The PDK used here is ASAP7 with modified .lib files: the timing, capacitance and power values were changed, while the .lef, .gds and wire RC files are unchanged. All results below are for the modified .lib, and differ from what the original PDK gives.

==> config.mk <==
export PLATFORM = asap7
export DESIGN_NAME = vcortex_lb_seq
export DESIGN_NICKNAME = d
export VERILOG_FILES = /design/src/rtl/vcortex_lb_seq.sv
export SDC_FILE = /design/constraint.sdc
export NUM_CORES = 1
export LEC_CHECK = 0
export BC_NLDM_LIB_FILES = /design/modified/asap7sc7p5t_AO_RVT_FF_nldm_211120.lib /design/modified/asap7sc7p5t_INVBUF_RVT_FF_nldm_220122.lib /design/modified/asap7sc7p5t_OA_RVT_FF_nldm_211120.lib /design/modified/asap7sc7p5t_SIMPLE_RVT_FF_nldm_211120.lib /design/modified/asap7sc7p5t_SEQ_RVT_FF_nldm_220123.lib
export BUFFER_PORTS_ARGS = -buffer_cell BUFx4_ASAP7_75t_R
export CORE_MARGIN = 2
export CORE_UTILIZATION = 25
export CORNER = BC
export DETAILED_ROUTE_END_ITERATION = 10
export GPL_TIMING_DRIVEN = 0
export PLACE_DENSITY = 0.48
export SLEW_MARGIN = 30
export SYNTH_ARGS = -nofsm -noshare
export SYNTH_HDL_FRONTEND = slang
export SYNTH_SLANG_ARGS = --single-unit
==> constraint.sdc <==
# times in ps, capacitances in fF
create_clock -name clk_ir -period 280 [get_ports clk_ir]
set_clock_uncertainty 10 [all_clocks]
set_input_delay 14 -clock clk_ir [delete_from_list [all_inputs] [get_ports clk_ir]]
set_output_delay 14 -clock clk_ir [all_outputs]
set_load 5 [all_outputs]
==> src/rtl/vcortex_lb_seq.sv <==
// vcortex_lb_seq: local-bus initiator that loads one frame of PWM duty words
// into the VCORTEX PWM RAM, optionally verifies each word by read-back, then
// enables the PWM generator through the control register.
module vcortex_lb_seq #(
  parameter int unsigned            P_LB_ADDR_W    = 12,
  parameter int unsigned            P_LB_DATA_W    = 16,
  parameter int unsigned            P_NO_CHANNELS  = 16,
  parameter logic [P_LB_ADDR_W-1:0] P_PWM_RAM_BASE = 12'h000,
  parameter logic [P_LB_ADDR_W-1:0] P_CTRL_ADDR    = 12'h100,
  parameter int unsigned            P_TIMEOUT      = 255
) (
  input  logic                   clk_ir,
  input  logic                   rst_il,
  input  logic                   start_ih,
  input  logic                   verify_en_ih,
  output logic                   busy_oh,
  output logic                   done_oh,
  output logic                   err_oh,
  input  logic                   duty_valid_ih,
  input  logic [P_LB_DATA_W-1:0] duty_data_id,
  output logic                   duty_ready_oh,
  output logic                   lb_rd_en_oh,
  output logic                   lb_wr_en_oh,
  output logic [P_LB_ADDR_W-1:0] lb_addr_od,
  output logic [P_LB_DATA_W-1:0] lb_wr_data_od,
  input  logic                   lb_rd_valid_ih,
  input  logic                   lb_wr_valid_ih,
  input  logic [P_LB_DATA_W-1:0] lb_rd_data_id
);

  localparam int unsigned CH_W   = (P_NO_CHANNELS > 1) ? $clog2(P_NO_CHANNELS) : 1;
  localparam int unsigned WAIT_W = 8;
  localparam logic [CH_W-1:0]   LAST_CH  = CH_W'(P_NO_CHANNELS - 1);
  localparam logic [WAIT_W-1:0] TMO_LAST = WAIT_W'(P_TIMEOUT - 1);

  typedef enum logic [3:0] {
    S_IDLE, S_FETCH, S_WR_ISSUE, S_WR_WAIT, S_RD_ISSUE,
    S_RD_WAIT, S_CTRL_ISSUE, S_CTRL_WAIT, S_FIN
  } state_t;

  state_t                 r_state;
  state_t                 w_state_nxt;
  logic [CH_W-1:0]        r_ch;
  logic [WAIT_W-1:0]      r_wait_cnt;
  logic [P_LB_DATA_W-1:0] r_word;
  logic                   r_verify;
  logic                   r_busy;
  logic                   r_done;
  logic                   r_err;
  logic                   r_duty_ready;
  logic                   r_rd_en;
  logic                   r_wr_en;
  logic [P_LB_ADDR_W-1:0] r_addr;
  logic [P_LB_DATA_W-1:0] r_wr_data;

  logic w_start_acc;
  logic w_fetch_acc;
  logic w_advance;
  logic w_ch_inc;
  logic w_ctrl_go;
  logic w_err_set;
  logic w_tmo;

  // Last permitted wait cycle without a response
  assign w_tmo = (r_wait_cnt == TMO_LAST);

  // State register
  always_ff @(posedge clk_ir or negedge rst_il) begin
    if (!rst_il) r_state <= S_IDLE;
    else         r_state <= w_state_nxt;
  end

  // Next-state and per-cycle control decisions
  always_comb begin
    w_state_nxt = r_state;
    w_start_acc = 1'b0;
    w_fetch_acc = 1'b0;
    w_advance   = 1'b0;
    w_ch_inc    = 1'b0;
    w_ctrl_go   = 1'b0;
    w_err_set   = 1'b0;
    case (r_state)
      S_IDLE: begin
        if (start_ih) begin
          w_start_acc = 1'b1;
          w_state_nxt = S_FETCH;
        end
      end
      S_FETCH: begin
        if (duty_valid_ih && r_duty_ready) begin
          w_fetch_acc = 1'b1;
          w_state_nxt = S_WR_ISSUE;
        end
      end
      S_WR_ISSUE: w_state_nxt = S_WR_WAIT;
      S_WR_WAIT: begin
        if (lb_wr_valid_ih) begin
          if (r_verify) w_state_nxt = S_RD_ISSUE;
          else          w_advance   = 1'b1;
        end else if (w_tmo) begin
          w_err_set   = 1'b1;
          w_state_nxt = S_FIN;
        end
      end
      S_RD_ISSUE: w_state_nxt = S_RD_WAIT;
      S_RD_WAIT: begin
        if (lb_rd_valid_ih) begin
          if (lb_rd_data_id != r_word) begin
            w_err_set   = 1'b1;
            w_state_nxt = S_FIN;
          end else begin
            w_advance = 1'b1;
          end
        end else if (w_tmo) begin
          w_err_set   = 1'b1;
          w_state_nxt = S_FIN;
        end
      end
      S_CTRL_ISSUE: w_state_nxt = S_CTRL_WAIT;
      S_CTRL_WAIT: begin
        if (lb_wr_valid_ih) begin
          w_state_nxt = S_FIN;
        end else if (w_tmo) begin
          w_err_set   = 1'b1;
          w_state_nxt = S_FIN;
        end
      end
      S_FIN:   w_state_nxt = S_IDLE;
      default: w_state_nxt = S_IDLE;
    endcase
    // Channel done: either move to the next channel or enable the generator
    if (w_advance) begin
      if (r_ch == LAST_CH) begin
        w_ctrl_go   = 1'b1;
        w_state_nxt = S_CTRL_ISSUE;
      end else begin
        w_ch_inc    = 1'b1;
        w_state_nxt = S_FETCH;
      end
    end
  end

  // Response wait counter: cleared on every issue, counts while waiting
  always_ff @(posedge clk_ir or negedge rst_il) begin
    if (!rst_il) begin
      r_wait_cnt <= '0;
    end else if (r_state == S_WR_ISSUE || r_state == S_RD_ISSUE || r_state == S_CTRL_ISSUE) begin
      r_wait_cnt <= '0;
    end else if (r_state == S_WR_WAIT || r_state == S_RD_WAIT || r_state == S_CTRL_WAIT) begin
      r_wait_cnt <= r_wait_cnt + 1'b1;
    end
  end

  // Frame context: channel index, verify mode, captured duty word, error flag
  always_ff @(posedge clk_ir or negedge rst_il) begin
    if (!rst_il) begin
      r_ch     <= '0;
      r_verify <= 1'b0;
      r_word   <= '0;
      r_err    <= 1'b0;
    end else begin
      if (w_start_acc) begin
        r_ch     <= '0;
        r_verify <= verify_en_ih;
        r_err    <= 1'b0;
      end
      if (w_ch_inc)    r_ch   <= r_ch + 1'b1;
      if (w_fetch_acc) r_word <= duty_data_id;
      if (w_err_set)   r_err  <= 1'b1;
    end
  end

  // Registered outputs decoded from the state being entered
  always_ff @(posedge clk_ir or negedge rst_il) begin
    if (!rst_il) begin
      r_busy       <= 1'b0;
      r_done       <= 1'b0;
      r_duty_ready <= 1'b0;
      r_wr_en      <= 1'b0;
      r_rd_en      <= 1'b0;
      r_addr       <= '0;
      r_wr_data    <= '0;
    end else begin
      r_busy       <= (w_state_nxt != S_IDLE) && (w_state_nxt != S_FIN);
      r_done       <= (w_state_nxt == S_FIN);
      r_duty_ready <= (w_state_nxt == S_FETCH);
      r_wr_en      <= (w_state_nxt == S_WR_ISSUE) || (w_state_nxt == S_CTRL_ISSUE);
      r_rd_en      <= (w_state_nxt == S_RD_ISSUE);
      if (w_fetch_acc) begin
        r_addr    <= P_PWM_RAM_BASE + P_LB_ADDR_W'(r_ch);
        r_wr_data <= duty_data_id;
      end else if (w_ctrl_go) begin
        r_addr    <= P_CTRL_ADDR;
        r_wr_data <= P_LB_DATA_W'(1);
      end
    end
  end

  assign busy_oh       = r_busy;
  assign done_oh       = r_done;
  assign err_oh        = r_err;
  assign duty_ready_oh = r_duty_ready;
  assign lb_wr_en_oh   = r_wr_en;
  assign lb_rd_en_oh   = r_rd_en;
  assign lb_addr_od    = r_addr;
  assign lb_wr_data_od = r_wr_data;

endmodule

==> asap7_excerpts/config.mk <==
# Some lines of asap7/config.mk
# A value set with ?= is a default, which the design's own settings replace.
export DONT_USE_CELLS          = *x1p*_ASAP7* *xp*_ASAP7*
export DONT_USE_CELLS          += SDF* ICG*
export IO_PLACER_H             ?= M4
export IO_PLACER_V             ?= M5
export PLACE_DENSITY ?= 0.60
export MIN_ROUTING_LAYER       ?= M2
export MIN_CLK_ROUTING_LAYER   ?= M4
export MAX_ROUTING_LAYER       ?= M7
==> asap7_excerpts/tech.lef <==
# Some lines of asap7/lef/asap7_tech_1x_201209.lef
LAYER M1
  TYPE ROUTING ;
  DIRECTION VERTICAL ;
  PITCH 0.036 ;
  WIDTH 0.018 ;
END M1
LAYER M2
  TYPE ROUTING ;
  DIRECTION HORIZONTAL ;
  WIDTH 0.018 ;
  PITCH 0.045 0.036 ;
END M2
LAYER M3
  TYPE ROUTING ;
  DIRECTION VERTICAL ;
  PITCH 0.036 ;
  WIDTH 0.018 ;
END M3
LAYER M4
  TYPE ROUTING ;
  DIRECTION HORIZONTAL ;
  PITCH 0.048 ;
  WIDTH 0.024 ;
END M4
LAYER M5
  TYPE ROUTING ;
  DIRECTION VERTICAL ;
  PITCH 0.048 ;
  WIDTH 0.024 ;
END M5
LAYER M6
  TYPE ROUTING ;
  DIRECTION HORIZONTAL ;
  PITCH 0.064 ;
  WIDTH 0.032 ;
END M6
LAYER M7
  TYPE ROUTING ;
  DIRECTION VERTICAL ;
  PITCH 0.064 ;
  WIDTH 0.032 ;
  TYPE ROUTING ;
  DIRECTION VERTICAL ;
END M7
# Some lines of asap7/lef/asap7sc7p5t_28_R_1x_220121a.lef
SITE asap7sc7p5t
  CLASS CORE ;
  SIZE 0.054 BY 0.270 ;
END asap7sc7p5t
==> asap7_excerpts/setRC.tcl <==
# Some lines of asap7/setRC.tcl
# Resistance in kohm and capacitance in fF, per um of wire. Final timing uses extracted values instead.
set_layer_rc -layer M2 -resistance 4.62311E-02 -capacitance 1.84542E-01
set_layer_rc -layer M3 -resistance 3.63251E-02 -capacitance 1.53955E-01
set_layer_rc -layer M4 -resistance 2.03083E-02 -capacitance 1.89434E-01
set_layer_rc -layer M5 -resistance 1.93005E-02 -capacitance 1.71593E-01
set_layer_rc -layer M6 -resistance 1.18619E-02 -capacitance 1.76146E-01
set_layer_rc -layer M7 -resistance 1.25311E-02 -capacitance 1.47030E-01
set_wire_rc -signal -resistance 3.23151E-02 -capacitance 1.73323E-01
set_wire_rc -clock -resistance 5.13971E-02 -capacitance 1.44549E-01
==> asap7_excerpts/modified/cells.lib <==
/* modified .lib (not the original values) */
/* Excerpt of the modified library that the flow read. It holds, for a selection of cell families,
   the type with the most total area after synthesis (run 1). Some cells of the worst setup path
   after layout (run 1) are included. Some of that path's arcs have their delay table, with only the
   index points near the path's slews and loads. Where several tables fit an arc's edges, the
   slowest sets its delay; tables that set no delay on this path are left out. The other tables are
   samples, cut to their first index points. All files have the units and conditions of the first.
   Everything else is left out. */
/* /design/modified/asap7sc7p5t_AO_RVT_FF_nldm_211120.lib (modified) */
library (asap7sc7p5t_AO_RVT_FF_nldm_211120) {
  delay_model : table_lookup;
  capacitive_load_unit (1,ff);
  leakage_power_unit : "1pW";
  time_unit : "1ps";
  voltage_unit : "1V";
  nom_voltage : 0.77;
  lu_table_template (delay_template_7x7_x1) {
    variable_1 : input_net_transition;
    variable_2 : total_output_net_capacitance;
  }
  cell (AO21x1_ASAP7_75t_R) {
    area : 0.08748;
    leakage_power () {
      value : 72.1733;
    }
    pin (Y) {
      direction : output;
      function : "(A1 * A2) + (B)";
      max_capacitance : 46.08;
    }
    pin (A1) {
      direction : input;
      capacitance : 0.626208;
    }
    pin (A2) {
      direction : input;
      capacitance : 0.640515;
    }
    pin (B) {
      direction : input;
      capacitance : 0.640808;
    }
  }
  cell (AO31x2_ASAP7_75t_R) {
    area : 0.23328;
    pin (Y) {
      direction : output;
      function : "(A1 * A2 * A3) + (B)";
      max_capacitance : 92.16;
      timing () {
        related_pin : "B";
        timing_sense : positive_unate;
        timing_type : combinational;
        when : "(A1 * A2 * !A3)";
        cell_rise (delay_template_7x7_x1) {
          index_1 ("10, 20, 40");
          index_2 ("1.44, 2.88, 5.76");
          values ( \
            "14.2289, 16.3386, 19.899", \
            "16.4444, 18.5979, 22.1607", \
            "20.1164, 22.3392, 25.9656" \
          );
        }
      }
    }
    pin (A1) {
      direction : input;
      capacitance : 1.24898;
    }
    pin (A2) {
      direction : input;
      capacitance : 1.16925;
    }
    pin (A3) {
      direction : input;
      capacitance : 1.15908;
    }
    pin (B) {
      direction : input;
      capacitance : 1.00593;
    }
  }
}
/* /design/modified/asap7sc7p5t_INVBUF_RVT_FF_nldm_220122.lib (modified) */
library (asap7sc7p5t_INVBUF_RVT_FF_nldm_211120) {
  lu_table_template (delay_template_7x7_x1) {
    variable_1 : input_net_transition;
    variable_2 : total_output_net_capacitance;
  }
  cell (BUFx2_ASAP7_75t_R) {
    area : 0.0729;
    leakage_power () {
      value : 53.9267;
    }
    pin (Y) {
      direction : output;
      function : "A";
      max_capacitance : 92.16;
    }
    pin (A) {
      direction : input;
      capacitance : 0.761695;
    }
  }
  cell (BUFx6f_ASAP7_75t_R) {
    area : 0.1458;
    pin (Y) {
      direction : output;
      function : "A";
      max_capacitance : 184.32;
      timing () {
        related_pin : "A";
        timing_sense : positive_unate;
        timing_type : combinational;
        cell_rise (delay_template_7x7_x1) {
          index_1 ("10, 20, 40");
          index_2 ("5.76, 11.52, 23.04, 46.08");
          values ( \
            "11.9896, 14.4066, 18.8827, 27.5356", \
            "14.1101, 16.5375, 21.0408, 29.7113", \
            "17.0326, 19.5209, 24.0226, 32.7347" \
          );
        }
      }
    }
    pin (A) {
      direction : input;
      capacitance : 1.75977;
    }
  }
  cell (INVx1_ASAP7_75t_R) {
    area : 0.04374;
    leakage_power () {
      value : 30.3331;
    }
    pin (Y) {
      direction : output;
      function : "!A";
      max_capacitance : 46.08;
    }
    pin (A) {
      direction : input;
      capacitance : 0.74525;
    }
  }
  cell (INVx3_ASAP7_75t_R) {
    area : 0.0729;
    pin (Y) {
      direction : output;
      function : "!A";
      max_capacitance : 92.16;
      timing () {
        related_pin : "A";
        timing_sense : negative_unate;
        timing_type : combinational;
        cell_rise (delay_template_7x7_x1) {
          index_1 ("20, 40, 80, 160");
          index_2 ("2.88, 5.76, 11.52");
          values ( \
            "9.1866, 12.6342, 17.9819", \
            "12.2812, 16.9204, 23.9438", \
            "16.4905, 22.7602, 31.9477", \
            "22.5936, 30.8821, 43.5567" \
          );
        }
      }
    }
    pin (A) {
      direction : input;
      capacitance : 2.1358;
    }
  }
}
/* /design/modified/asap7sc7p5t_OA_RVT_FF_nldm_211120.lib (modified) */
library (asap7sc7p5t_OA_RVT_FF_nldm_211120) {
  lu_table_template (delay_template_7x7_x1) {
    variable_1 : input_net_transition;
    variable_2 : total_output_net_capacitance;
  }
  power_lut_template (power_template_7x7_x1) {
    variable_1 : input_transition_time;
    variable_2 : total_output_net_capacitance;
  }
  cell (OAI21x1_ASAP7_75t_R) {
    area : 0.11664;
    leakage_power () {
      value : 72.3439;
    }
    pin (Y) {
      direction : output;
      function : "(!A1 * !A2) + (!B)";
      max_capacitance : 46.08;
      timing () {
        related_pin : "A1";
        timing_sense : negative_unate;
        timing_type : combinational;
        cell_rise (delay_template_7x7_x1) {
          index_1 ("5, 10");
          index_2 ("0.72, 1.44");
          values ( \
            "4.34574, 5.43782", \
            "5.20383, 6.27878" \
          );
        }
      }
      internal_power () {
        related_pin : "B";
        when : "(!A1 * A2)";
        rise_power (power_template_7x7_x1) {
          index_1 ("5, 10, 20");
          index_2 ("0.72, 1.44");
          values ( \
            "0.412465, 0.42044", \
            "0.402909, 0.407722", \
            "0.403023, 0.406676" \
          );
        }
      }
    }
    pin (A1) {
      direction : input;
      capacitance : 1.75968;
    }
    pin (A2) {
      direction : input;
      capacitance : 1.53207;
    }
    pin (B) {
      direction : input;
      capacitance : 1.95802;
    }
  }
}
/* /design/modified/asap7sc7p5t_SIMPLE_RVT_FF_nldm_211120.lib (modified) */
library (asap7sc7p5t_SIMPLE_RVT_FF_nldm_250407) {
  lu_table_template (delay_template_7x7) {
    variable_1 : input_net_transition;
    variable_2 : total_output_net_capacitance;
  }
  power_lut_template (power_template_7x7) {
    variable_1 : input_transition_time;
    variable_2 : total_output_net_capacitance;
  }
  cell (AND3x1_ASAP7_75t_R) {
    area : 0.08748;
    cell_leakage_power : 31.5963;
    leakage_power () {
      value : 31.5963;
    }
    pin (Y) {
      direction : output;
      function : "(A * B * C)";
      max_capacitance : 46.08;
    }
    pin (A) {
      direction : input;
      capacitance : 0.692521;
    }
    pin (B) {
      direction : input;
      capacitance : 0.649194;
    }
    pin (C) {
      direction : input;
      capacitance : 0.684142;
    }
  }
  cell (AND3x4_ASAP7_75t_R) {
    area : 0.20412;
    pin (Y) {
      direction : output;
      function : "(A * B * C)";
      max_capacitance : 184.32;
      timing () {
        related_pin : "C";
        timing_sense : positive_unate;
        timing_type : combinational;
        cell_rise (delay_template_7x7) {
          index_1 ("5, 10, 20");
          index_2 ("2.88, 5.76");
          values ( \
            "22.4573, 25.6468", \
            "23.3905, 26.5806", \
            "24.9212, 28.1079" \
          );
        }
      }
    }
    pin (A) {
      direction : input;
      capacitance : 1.15038;
    }
    pin (B) {
      direction : input;
      capacitance : 1.10315;
    }
    pin (C) {
      direction : input;
      capacitance : 1.14076;
    }
  }
  cell (NAND2x1_ASAP7_75t_R) {
    area : 0.08748;
    cell_leakage_power : 40.8928;
    leakage_power () {
      value : 40.8928;
    }
    pin (Y) {
      direction : output;
      function : "(!A) + (!B)";
      max_capacitance : 46.08;
      timing () {
        related_pin : "A";
        timing_sense : negative_unate;
        timing_type : combinational;
        cell_rise (delay_template_7x7) {
          index_1 ("5, 10");
          index_2 ("0.72, 1.44");
          values ( \
            "6.04885, 7.61062", \
            "7.3273, 8.8984" \
          );
        }
      }
      internal_power () {
        related_pin : "B";
        rise_power (power_template_7x7) {
          index_1 ("5, 10, 20");
          index_2 ("0.72, 1.44");
          values ( \
            "0.251222, 0.274667", \
            "0.22913, 0.24947", \
            "0.221319, 0.233488" \
          );
        }
      }
    }
    pin (A) {
      direction : input;
      capacitance : 1.02503;
    }
    pin (B) {
      direction : input;
      capacitance : 1.02652;
    }
  }
  cell (NOR2x1_ASAP7_75t_R) {
    area : 0.08748;
    cell_leakage_power : 38.992;
    leakage_power () {
      value : 38.992;
    }
    pin (Y) {
      direction : output;
      function : "(!A * !B)";
      max_capacitance : 46.08;
      timing () {
        related_pin : "A";
        timing_sense : negative_unate;
        timing_type : combinational;
        cell_rise (delay_template_7x7) {
          index_1 ("5, 10, 20");
          index_2 ("0.72, 1.44, 2.88");
          values ( \
            "4.1873, 5.35312, 7.6333", \
            "4.93943, 6.14246, 8.43404", \
            "5.90842, 7.34275, 9.88908" \
          );
        }
      }
    }
    pin (A) {
      direction : input;
      capacitance : 1.05676;
    }
    pin (B) {
      direction : input;
      capacitance : 1.07106;
    }
  }
  cell (OR2x2_ASAP7_75t_R) {
    area : 0.08748;
    cell_leakage_power : 82.2352;
    leakage_power () {
      value : 82.2352;
    }
    pin (Y) {
      direction : output;
      function : "(A) + (B)";
      max_capacitance : 92.16;
      timing () {
        related_pin : "A";
        timing_sense : positive_unate;
        timing_type : combinational;
        cell_rise (delay_template_7x7) {
          index_1 ("5, 10");
          index_2 ("1.44, 2.88, 5.76");
          values ( \
            "12.8553, 14.9751, 18.712", \
            "14.26, 16.3742, 20.1181" \
          );
        }
      }
    }
    pin (A) {
      direction : input;
      capacitance : 0.826731;
    }
    pin (B) {
      direction : input;
      capacitance : 0.82374;
    }
  }
  cell (TIEHIx1_ASAP7_75t_R) {
    area : 0.04374;
    cell_leakage_power : 0.588095;
    leakage_power () {
      value : 0.588095;
    }
    pin (H) {
      direction : output;
      function : "1";
    }
  }
  cell (XOR2x2_ASAP7_75t_R) {
    area : 0.16038;
    cell_leakage_power : 74.1284;
    leakage_power () {
      value : 74.1284;
    }
    pin (Y) {
      direction : output;
      function : "(A * !B) + (!A * B)";
      max_capacitance : 92.16;
      timing () {
        related_pin : "A";
        timing_sense : non_unate;
        timing_type : combinational;
        cell_rise (delay_template_7x7) {
          index_1 ("5, 10");
          index_2 ("1.44, 2.88");
          values ( \
            "20.185, 22.444", \
            "21.4671, 23.7298" \
          );
        }
      }
    }
    pin (A) {
      direction : input;
      capacitance : 1.0257;
    }
    pin (B) {
      direction : input;
      capacitance : 1.11419;
    }
  }
}
/* /design/modified/asap7sc7p5t_SEQ_RVT_FF_nldm_220123.lib (modified) */
library (asap7sc7p5t_SEQ_RVT_FF_nldm_220123) {
  lu_table_template (delay_template_7x7) {
    variable_1 : input_net_transition;
    variable_2 : total_output_net_capacitance;
  }
  power_lut_template (passive_power_template_7x1) {
    variable_1 : input_transition_time;
  }
  cell (DFFASRHQNx1_ASAP7_75t_R) {
    area : 0.37908;
    leakage_power () {
      value : 163.977;
    }
    pin (QN) {
      direction : output;
      function : "IQN";
      max_capacitance : 46.08;
      timing () {
        related_pin : "CLK";
        timing_sense : non_unate;
        timing_type : rising_edge;
        cell_fall (delay_template_7x7) {
          index_1 ("10, 20, 40");
          index_2 ("2.88, 5.76, 11.52");
          values ( \
            "49.2604, 59.0834, 74.9293", \
            "52.1211, 61.9446, 77.7878", \
            "56.3414, 66.1729, 82.0257" \
          );
        }
      }
    }
    pin (CLK) {
      direction : input;
      capacitance : 0.603782;
      internal_power () {
        when : "(!D * !RESETN * !SETN * !QN)";
        rise_power (passive_power_template_7x1) {
          index_1 ("5, 10");
          values ( \
            "0.35457, 0.34944" \
          );
        }
      }
    }
    pin (D) {
      direction : input;
      capacitance : 0.748115;
    }
    pin (RESETN) {
      direction : input;
      capacitance : 0.963491;
    }
    pin (SETN) {
      direction : input;
      capacitance : 1.39735;
    }
    ff (IQN,IQNN) {
      clear : "!SETN";
      clocked_on : "CLK";
      next_state : "!D";
      preset : "!RESETN";
    }
  }
}
(results with the modified .lib)
# [Use of the excerpt's cells after synthesis (run 1)]
[synth_cell_usage] cell="DFFASRHQNx1" count=59 area_um2=22.366
[synth_cell_usage] cell="OAI21x1" count=32 area_um2=3.732
[synth_cell_usage] cell="NAND2x1" count=32 area_um2=2.799
[synth_cell_usage] cell="INVx1" count=40 area_um2=1.750
[synth_cell_usage] cell="BUFx2" count=14 area_um2=1.021
[synth_cell_usage] cell="AO21x1" count=11 area_um2=0.962
[synth_cell_usage] cell="XOR2x2" count=6 area_um2=0.962
[synth_cell_usage] cell="AND3x1" count=9 area_um2=0.787
[synth_cell_usage] cell="NOR2x1" count=7 area_um2=0.612
[synth_cell_usage] cell="OR2x2" count=7 area_um2=0.612
[synth_cell_usage] cell="BUFx6f" count=3 area_um2=0.437
[synth_cell_usage] cell="AO31x2" count=1 area_um2=0.233
[synth_cell_usage] cell="AND3x4" count=1 area_um2=0.204
[synth_cell_usage] cell="INVx3" count=1 area_um2=0.073
[synth_cell_usage] cell="TIEHIx1" count=1 area_um2=0.044
[synth_cell_usage] cell="other types (20)" count=56 area_um2=6.561
[synth_cell_usage] cell="total" count=280 area_um2=43.157

# [Worst setup path after layout (run 1), arc by arc]
# Loads are pin plus wire capacitance. Wire resistance can move a delay away from a plain table lookup.
[layout_launch] path_type="flip-flop to flip-flop" launch_clock_arrival_ps=39.4
[layout_path_arcs] cell="DFFASRHQNx1" pins="CLK->QN" edge_in_out="rise->fall" input_wire_delay_ps=0.0 input_slew_ps=13.7 output_load_fF=7.68 arc_delay_ps=65.1 out_arrival_ps=104.5
[layout_path_arcs] cell="INVx3" pins="A->Y" edge_in_out="fall->rise" input_wire_delay_ps=0.7 input_slew_ps=52.9 output_load_fF=5.43 arc_delay_ps=18.1 out_arrival_ps=123.3
[layout_path_arcs] cell="AND4x2" pins="B->Y" edge_in_out="rise->rise" input_wire_delay_ps=0.3 input_slew_ps=22.7 output_load_fF=2.88 arc_delay_ps=34.2 out_arrival_ps=157.8
[layout_path_arcs] cell="AND3x4" pins="C->Y" edge_in_out="rise->rise" input_wire_delay_ps=0.4 input_slew_ps=18.6 output_load_fF=3.62 arc_delay_ps=25.4 out_arrival_ps=183.5
[layout_path_arcs] cell="AO31x2" pins="B->Y" edge_in_out="rise->rise" input_wire_delay_ps=0.5 input_slew_ps=13.6 output_load_fF=2.73 arc_delay_ps=16.8 out_arrival_ps=200.8
[layout_path_arcs] cell="AO21x1" pins="A1->Y" edge_in_out="rise->rise" input_wire_delay_ps=0.3 input_slew_ps=10.5 output_load_fF=0.90 arc_delay_ps=10.5 out_arrival_ps=211.6
[layout_path_arcs] cell="BUFx2" pins="A->Y" edge_in_out="rise->rise" input_wire_delay_ps=0.1 input_slew_ps=6.8 output_load_fF=4.60 arc_delay_ps=14.9 out_arrival_ps=226.5
[layout_path_arcs] cell="BUFx6f" pins="A->Y" edge_in_out="rise->rise" input_wire_delay_ps=0.4 input_slew_ps=14.4 output_load_fF=17.49 arc_delay_ps=13.8 out_arrival_ps=240.8
[layout_capture] arrival_time_ps=249.0 required_time_ps=295.5 slack_ps=46.5

(results with the modified .lib)
==> reports/qor.yml, run 1 <==
drt-initial-drc-count: 54
max_stage_delay_ps: 65
synth_top_area_share_pct: 51.82
clock_sinks: 59
p_per_area_nw_per_um2: 28300
cts_resized: 0
routed_wl_um: 1012
rr_worst_depth: 7
hold_depth: 5
cpMaxStageDelayCell: "DFFASRHQNx1"
p_switching_mw: 0.7459
rows: 48
ys_warn_count: 1
holdWs_ps: 3.470
max_slew_margin_pct: 38.13
instances_no_fill: 580
syn_area_sq_um: 43.16
tns_ps: 0
hp-class: "primary input to flip-flop"
power_frac_seq_pct: 38.4
cts_setup_buffers: 0
ioPinCount: 73
r2r_end: "lb_wr_en_oh"
layout_common_cells: "BUFx4 (74), BUFx2 (73), DFFASRHQNx1 (59), TIEHIx1 (59), INVx1 (41)"
peakVddDrop_v: 0.004637
drt_first_pass_iters: 3
clk_pin_slew_ps: 14
drv_slew: 0
tightestPinTransition_ps: 198.0
pwr-share-clk_pct: 15.7
crit_path_max_fanout: 10
route.detailed.drc: 0
p_int_mw: 0.9938
synth_cell_types: 35
syn_avg_cell_area_sq_um: 0.1541
die_w_um: 17.14
crit_type: "flip-flop to flip-flop"
core_area_sq_um: 169.4
postSynthCellCount: 280
cp_top_family: "flip-flops"
clock_path_buffers: 2
reg2reg_from: "r_state[0]"
synth_top_area_cell: "DFFASRHQNx1"
grt_max_degree: 60
viasPerCell: 5.479
hpwl_um: 763.9
numCtsBuffers: 9
initial_core_util_pct: 25.48
wl_per_cell_um: 1.745
yosys-top-cells-area: "DFFASRHQNx1 (52%), OAI21x1 (8.6%), NAND2x1 (6.5%), INVx1 (4.1%), OAI22x1 (2.7%)"
endpoint_kind: "flip-flop"
cp.required_ps: 296
clk_latency_ps: 41
grt_pass1_wl_um: 1594
layout-drive-gt1-share_pct: 39.88
setup_viol: 0
dieArea_sq_um: 293.7
min_from: "lb_wr_valid_ih"
cts_max_level: 3
nNetsFinal: 518
ys_ff_latch: 59
holdPathEnd: "done_oh"
rrSetupSlack_ps: 46
arrival_ps: 249
totalPowerFinal_mw: 1.740
startpoint_type: "flip-flop"
critical_path_buf_inv_count: 3
drv_cap: 0
layout_commonest_cell: "BUFx4"
fin_crit_ps: 233.5
ys_seq_area_share_pct: 51.82
io_buffers: 65
cts_tree: "built"
hold_viol: 0
die_y_um: 17.14
gp_congestion: 0.5219
placed_cells: 505
cts_root_buffer: "BUFx4"
crit_chain: "INVx3, AND4x2, AND3x4, AO31x2, AO21x1, BUFx2, BUFx6f"
fmax_ghz: 4.283
swShare_pct: 42.87
utilization_pct: 36.29
outcome: "finished clean"
num_antenna_cells: 0
overflow: 0
grt_pass1_vias: 3014
syn_to_final_growth_pct: 42.43
rsz0062_at_grt: "no"
p_leak_nw: 21.37
grt_usage_pct: 4.299
p_comb_share_pct: 45.8
vias: 3178
ant_nets: 0
period_share_pct: 83.39
registers in the layout, summed over array words and instances (netlist names), 3 cells and up:
| name | count |
|---|---|
| r_wait_cnt | 8 |
| r_ch | 4 |
| lb_wr_data_od | 16 |
| r_state | 3 |
| lb_addr_od | 5 |
| r_word | 16 |
cell families (layout without fill, tap and decap cells):
family	count (synthesis)	count (layout)	share of synthesized area, %
xor gates and xnor gates	11	11	4.257
and+or+nand+nor	79	79	17.06
AOI/OAI and AO/OA	70	70	18.92
DFF	59	59	51.82
buffers and inverters	59	199	7.736
other	2	66	0.2027
layout make-up:
| type | count | area [sq um] |
|---|---|---|
| sequential | 59 | 22.37 |
| multi-input combinational | 160 | 17.36 |
| clock inverter | 4 | 0.2770 |
| timing repair buffer | 124 | 10.94 |
| inverter | 42 | 1.881 |
| buffer | 17 | 1.458 |
| tap | 96 | 2.799 |
| tie | 66 | 2.887 |
| clock buffer | 12 | 1.502 |
| fill | 848 | 107.9 |
worst max path at each step:
stage	startpoint	to	slack, ps	depth (start not counted)
final	r_state[0]	lb_wr_en_oh	46	7
after global routing	r_state[0]	lb_wr_en_oh	42	7
after CTS	r_state[0]	lb_wr_en_oh	50	7
after detailed placement	r_state[0]	lb_wr_en_oh	52	7
after global placement	r_state[0]	lb_wr_en_oh	50	7
after floorplan	r_state[0]	lb_wr_en_oh	65	7
power by group through the flow:
stage / logic, mW / registers, mW / clock network [mW]
floorplan: 0.573 / 0.661 / 0
global placement: 0.768 / 0.678 / 0
detailed placement: 0.770 / 0.677 / 0
CTS: 0.806 / 0.670 / 0.279
global route: 0.836 / 0.679 / 0.290
finish: 0.797 / 0.668 / 0.274
stage by stage:
stage | area (sq um) | setup WS, ps
floorplan | 45.96 | 65.38
global placement | 55.39 | 50.35
detailed placement | 55.39 | 52.32
CTS | 61.47 | 50.33
global route | 61.47 | 42.23
finish | 61.47 | 46.50
cells in the mapped netlist:
cell and n:
DFFASRHQNx1 59, INVx1 40, NAND2x1 32, OAI21x1 32, BUFx2 14, AO21x1 11, OA21x2 10, AND3x1 9
OAI22x1 8, NOR2x1 7, OR2x2 7, XOR2x2 6, AND4x1 5, XOR2x1 5, AND2x2 4, OR3x1 4
BUFx6f 3, OR4x1 3, AND5x1 2, AOI21x1 2, OA22x2 2, OR5x1 2, AND3x4 1, AND4x2 1
AO221x1 1, AO31x2 1, AO32x1 1, AOI22x1 1, INVx2 1, INVx3 1, OA211x2 1, OR3x4 1
OR4x2 1, TIEHIx1 1, TIELOx1 1
layer usage:
layer,GRT usage [%],wire length [um]
M4,1.832,75
M2,9.289,421
M6,0,0
M3,7.688,454
M7,0,0
M5,2.402,61
tightest hold or removal path, delay by kind of cell:
family          cells  cell delay, ps
buf+inv             3              32
compound gates      1               4
simple gates        1              15
timing repair:
item / in CTS / in global routing
hold buffers: 59 / 0
hold endpoints to repair: 96 / 0
setup endpoints to repair: 0 / 0
(Power assumes the default switching activity.)
==> run 2, diff against run 1 <==
==> constraint.sdc (replaced) <==
# times in ps, capacitances in fF
create_clock -name clk_ir -period 238 [get_ports clk_ir]
set_clock_uncertainty 10 [all_clocks]
set_input_delay 11.9 -clock clk_ir [delete_from_list [all_inputs] [get_ports clk_ir]]
set_output_delay 11.9 -clock clk_ir [all_outputs]
set_load 5 [all_outputs]
(results with the modified .lib)
==> reports/qor.yml, run 2 (same netlist as run 1, synthesis figures left out) <==
outcome: "finished clean"
final_cell_area_sq_um: 61.54  # +0.12%
multi_input_comb_area_sq_um: 17.36  # unchanged
routed_wl_um: 1015  # +0.30%
overflow: 0  # unchanged
rrSetupSlack_ps: 5  # -42 ps
peakVddDrop_v: 0.005454  # +18%
p_leak_nw: 21.40  # +0.13%
p_per_area_nw_per_um2: 33260  # +18%
swShare_pct: 42.87  # about the same
fillers: 848  # unchanged
clock_sinks: 59  # unchanged
gp_congestion: 0.5219  # unchanged
setup_viol: 0  # unchanged
reg2reg_from: "r_state[0]"
crit_type: "flip-flop to flip-flop"
hpwl_um: 763.9  # unchanged
cts_tree: "built"
initial_core_util_pct: 25.48  # unchanged
period_share_pct: 98.04  # +15 points
cts_setup_buffers: 0  # unchanged
layout_common_cells: "BUFx2 (74), BUFx4 (74), DFFASRHQNx1 (59), TIEHIx1 (59), INVx1 (41)"
grt_max_degree: 60  # unchanged
grt_usage_pct: 4.306  # +0.0069 points
fmax_ghz: 4.286  # about the same
wl_per_cell_um: 1.747  # +0.12%
max_slew_margin_pct: 38.06  # -0.070 points
endpoint_kind: "flip-flop"
io_buffers: 65  # unchanged
drt-initial-drc-count: 61  # +13%
dieArea_sq_um: 293.7  # unchanged
wl_m2_um: 423  # +0.48%
instances_no_fill: 581  # +0.17%
p_int_mw: 1.169  # +18%
p_switching_mw: 0.8775  # +18%
num_antenna_cells: 0  # unchanged
rsz0062_at_grt: "no"
hold_viol: 0  # unchanged
clk_latency_ps: 41  # about the same
nNetsFinal: 519  # +0.19%
grt_pass1_wl_um: 1597  # +0.19%
startpoint_type: "flip-flop"
die_w_um: 17.14  # unchanged
ctsHoldBuffers: 60  # +1.7%
numCtsBuffers: 9  # unchanged
clk_pin_slew_ps: 15  # about the same
ant_nets: 0  # unchanged
syn_to_final_growth_pct: 42.60
fin_crit_ps: 233.3  # -0.1746 ps
drt_first_pass_iters: 3  # unchanged
cts_max_level: 3  # unchanged
routed-wl-m4_um: 73  # -2.7%
drv_slew: 0  # unchanged
wl_m3_um: 456  # +0.44%
setup.worst_path.start: "r_state[0]"
clock_path_buffers: 2  # unchanged
rows: 48  # unchanged
p_comb_share_pct: 45.9  # about the same
tightestPinTransition_ps: 198.2  # +0.2233 ps
arrival_ps: 249  # about the same
cts_root_buffer: "BUFx4"
die_y_um: 17.14  # unchanged
core_area_sq_um: 169.4  # unchanged
layout-drive-gt1-share_pct: 40.00  # +0.12 points
cts_resized: 0  # unchanged
placed_area_sq_um: 55.39  # unchanged
crit_path_max_fanout: 10  # unchanged
cp.required_ps: 253  # -42 ps
vias: 3175  # -0.094%
ioPinCount: 73  # unchanged
critPathCapture: "lb_wr_en_oh"
hp-class: "primary input to flip-flop"
drv_cap: 0  # unchanged
r2r_end: "lb_wr_en_oh"
placed_cells: 505  # unchanged
route.detailed.drc: 0  # unchanged
grt_pass1_vias: 3017  # +0.10%
power_frac_seq_pct: 38.4  # about the same
tns_ps: 0  # unchanged
seq_area_sq_um: 22.37  # unchanged
viasPerCell: 5.465  # -0.27%
rr_worst_depth: 7  # unchanged
hold_depth: 6  # +1
pwr-share-clk_pct: 15.7  # about the same
min_from: "duty_data_id[10]"
## run 2: changes by cell type in the layout (fill, tap and decap cells not counted), sizes merged
cell | previous run | this run
BUF | 153 | 154
## run 2: power by group through the flow
stage          clock network, mW  logic, mW  registers (mW)
4_1_cts                    0.329      0.949           0.788
6_report                   0.322      0.939           0.786
3_3_place_gp                   0      0.903           0.797
2_1_floorplan                  0      0.674           0.778
5_1_grt                    0.341      0.983           0.799
3_5_place_dp                   0      0.906           0.796
## run 2: area by class of cell
| cell class | count | share of cell area, % |
|---|---|---|
| inverters | 42 | 3.056 |
| multi-input cells | 160 | 28.22 |
| clock buffers | 12 | 2.440 |
| well taps | 96 | 4.549 |
| repair buffers | 125 | 17.89 |
| plain buffers | 17 | 2.369 |
| clock inverters | 4 | 0.4501 |
| flip-flops and latches | 59 | 36.34 |
| tie cells | 66 | 4.691 |
## run 2: worst min-delay path by stage
stage | endpoint
final | lb_wr_data_od[10]
after global routing | r_word[10]
after CTS | lb_wr_data_od[10]
after detailed placement | r_word[8]
after global placement | r_word[8]
after floorplan | busy_oh
## run 2: per-stage QoR
stage	power (mW)	hold WS [ps]	util [%]	worst slack [ps]
final	2.047	2.272	36.34	4.673
after CTS	2.065	0.7115	36.34	8.329
after detailed placement	1.703	14.81	32.70	10.32
after global routing	2.124	0.7385	36.34	0.2288
after floorplan	1.452	-15.34	-	23.38
after global placement	1.701	14.77	32.70	8.346
## run 2: worst max-delay path, stage by stage (launching register included)
cell         delay, ps
DFFASRHQNx1         65
INVx3               18
AND4x2              34
AND3x4              25
AO31x2              17
AO21x1              10
BUFx2               15
BUFx6f              14
## run 2: metal layers
| metal | GRT usage (%) | share of wire, % |
|---|---|---|
| M6 | 0 | 0 |
| M7 | 0 | 0 |
| M5 | 2.402 | 5.9 |
| M2 | 9.325 | 42 |
| M3 | 7.688 | 45 |
| M4 | 1.832 | 7.2 |
==> run 3, diff against run 2 <==
--- a/config.mk
+++ b/config.mk
@@ -13,6 +13,7 @@
 export DETAILED_ROUTE_END_ITERATION = 10
 export GPL_TIMING_DRIVEN = 0
 export PLACE_DENSITY = 0.48
+export SETUP_SLACK_MARGIN = 15.0
 export SLEW_MARGIN = 30
 export SYNTH_ARGS = -nofsm -noshare
 export SYNTH_HDL_FRONTEND = slang
(results with the modified .lib)
==> reports/qor.yml, run 3 (same netlist as run 1, synthesis figures left out) <==
wl_per_cell_um: 1.732  # -0.87%
ioPinCount: 73  # unchanged
nNetsFinal: 527  # +1.5%
rsz0062_at_grt: "yes"
max_slew_margin_pct: 36.30  # -1.8 points
core_area_sq_um: 169.4  # unchanged
wl_m3_um: 461  # +1.1%
fin_crit_ps: 222.8  # -10.49 ps
p_comb_share_pct: 47.7  # +1.8 points
p_leak_nw: 21.86  # +2.2%
vias: 3231  # +1.8%
clk_pin_slew_ps: 15  # about the same
endpoint_kind: "flip-flop"
min_from: "duty_data_id[10]"
setup_slack_ps: 15.17  # +10.49 ps
drt-initial-drc-count: 54  # -11%
routed_wl_um: 1020  # +0.49%
peakVddDrop_v: 0.005464  # +0.17%
routed-wl-m4_um: 76  # +4.1%
crit_path_max_fanout: 3  # -7
arrival_ps: 239  # -10 ps
period_share_pct: 93.63  # -4.4 points
dieArea_sq_um: 293.7  # unchanged
grt_max_degree: 60  # unchanged
clock_path_buffers: 2  # unchanged
io_buffers: 65  # unchanged
startpoint_type: "flip-flop"
cts_max_level: 3  # unchanged
utilization_pct: 36.76  # +0.42 points
setup_viol: 0  # unchanged
p_switching_mw: 0.8880  # +1.2%
grt_usage_pct: 4.326  # +0.021 points
die_y_um: 17.14  # unchanged
fmax_ghz: 4.488  # +4.7%
pwr-share-clk_pct: 15.5  # -0.2 points
cp.required_ps: 254  # about the same
power_frac_seq_pct: 36.8  # -1.6 points
reg2reg_from: "r_word[13]"
clock_sinks: 59  # unchanged
crit_type: "flip-flop to flip-flop"
die_w_um: 17.14  # unchanged
tightestPinTransition_ps: 203.8  # +5.607 ps
overflow: 0  # unchanged
rows: 48  # unchanged
viasPerCell: 5.486  # +0.38%
cts_tree: "built"
p_int_mw: 1.199  # +2.5%
drv_cap: 0  # unchanged
outcome: "finished clean"
gp_congestion: 0.5219  # unchanged
drv_slew: 0  # unchanged
seq_area_sq_um: 22.37  # unchanged
hp-class: "primary input to flip-flop"
initial_core_util_pct: 25.48  # unchanged
cts_root_buffer: "BUFx4"
fillers: 848  # unchanged
wl_m2_um: 421  # -0.47%
clk_latency_ps: 41  # about the same
numCtsBuffers: 9  # unchanged
syn_to_final_growth_pct: 44.26
p_per_area_nw_per_um2: 33520  # +0.78%
hpwl_um: 763.9  # unchanged
drt_first_pass_iters: 3  # unchanged
setup.worst_path.start: "r_word[13]"
route.detailed.drc: 0  # unchanged
multi_input_comb_area_sq_um: 17.38  # about the same
place_ws_ps: 10.32  # unchanged
ant_nets: 0  # unchanged
grt_pass1_wl_um: 1607  # +0.63%
rrSetupSlack_ps: 15  # +10 ps
grt_pass1_vias: 3047  # +0.99%
layout-drive-gt1-share_pct: 41.18  # +1.2 points
swShare_pct: 42.55  # -0.32 points
layout_common_cells: "BUFx2 (74), BUFx4 (74), DFFASRHQNx1 (59), TIEHIx1 (59), INVx1 (41)"
hold_viol: 0  # unchanged
num_antenna_cells: 0  # unchanged
tns_ps: 0  # unchanged
-- run 3: cell count changes in the layout (fill, tap and decap cells not counted) --
cell,before,now
AND4x1,5,4
AND4x2,1,2
BUFx3,0,8
-- run 3: timing repair --
| item | CTS | global route |
|---|---|---|
| endpoints found under the hold margin | 96 | 0 |
| resized for setup | 0 | 1 |
| pin swaps | 0 | 3 |
| hold buffers | 60 | 0 |
| setup buffers | 4 | 4 |
| setup endpoints to repair | 23 | 7 |
-- run 3: metal layers --
metal / share of wire [%] / up-vias / GRT usage, %
M1: - / 1257 / -
M2: 41 / 1773 / 9.336
M3: 45 / 148 / 7.768
M4: 7.5 / 53 / 1.832
M5: 6.0 / 0 / 2.402
M6: 0 / 0 / 0
M7: 0 / - / 0
-- run 3: layout make-up --
cell class                 count  area share, %
sequential                    59          35.93
multi-input combinational    160          27.92
timing repair buffer         133          18.81
tie                           66          4.637
tap                           96          4.496
inverter                      42          3.021
clock buffer                  12          2.412
buffer                        17          2.342
clock inverter                 4         0.4450
-- run 3: metrics by stage --
step                      hold WS (ps)  cell area [sq um]  power [mW]  cells
after floorplan                 -15.34              45.96       1.452    344
after global routing            0.4017              62.26       2.164    589
after detailed placement         14.81              55.39       1.703    505
after CTS                       0.7115              61.89       2.085    585
after global placement           14.77              55.39       1.701    505
final                            2.053              62.26       2.087    589
-- run 3: path summary, 6_finish.rpt --
| kind | end | cells after the start |
|---|---|---|
| max in group asynchronous | r_word[14] | 3 |
| min in group asynchronous | lb_rd_en_oh | 3 |
| setup reg to reg | busy_oh | 6 |
| setup / recovery | busy_oh | 6 |
| hold / removal | r_word[10] | 6 |
| hold reg to reg | err_oh | 1 |
-- run 3: power by group through the flow --
| stage | Combinational [mW] | Sequential, mW | Clock, mW |
|---|---|---|---|
| 4_1_cts | 0.978 | 0.779 | 0.329 |
| 5_1_grt | 1.04 | 0.780 | 0.341 |
| 3_3_place_gp | 0.903 | 0.797 | 0 |
| 3_5_place_dp | 0.906 | 0.796 | 0 |
| 2_1_floorplan | 0.674 | 0.778 | 0 |
| 6_report | 0.995 | 0.769 | 0.323 |
-- run 3: critical path, cell delays in order, from the launching register on --
cell and delay (ps):
DFFASRHQNx1 53, XOR2x1 16, AND3x1 21, AND5x1 37, AO221x1 22, AND4x2 33, OR4x2 14
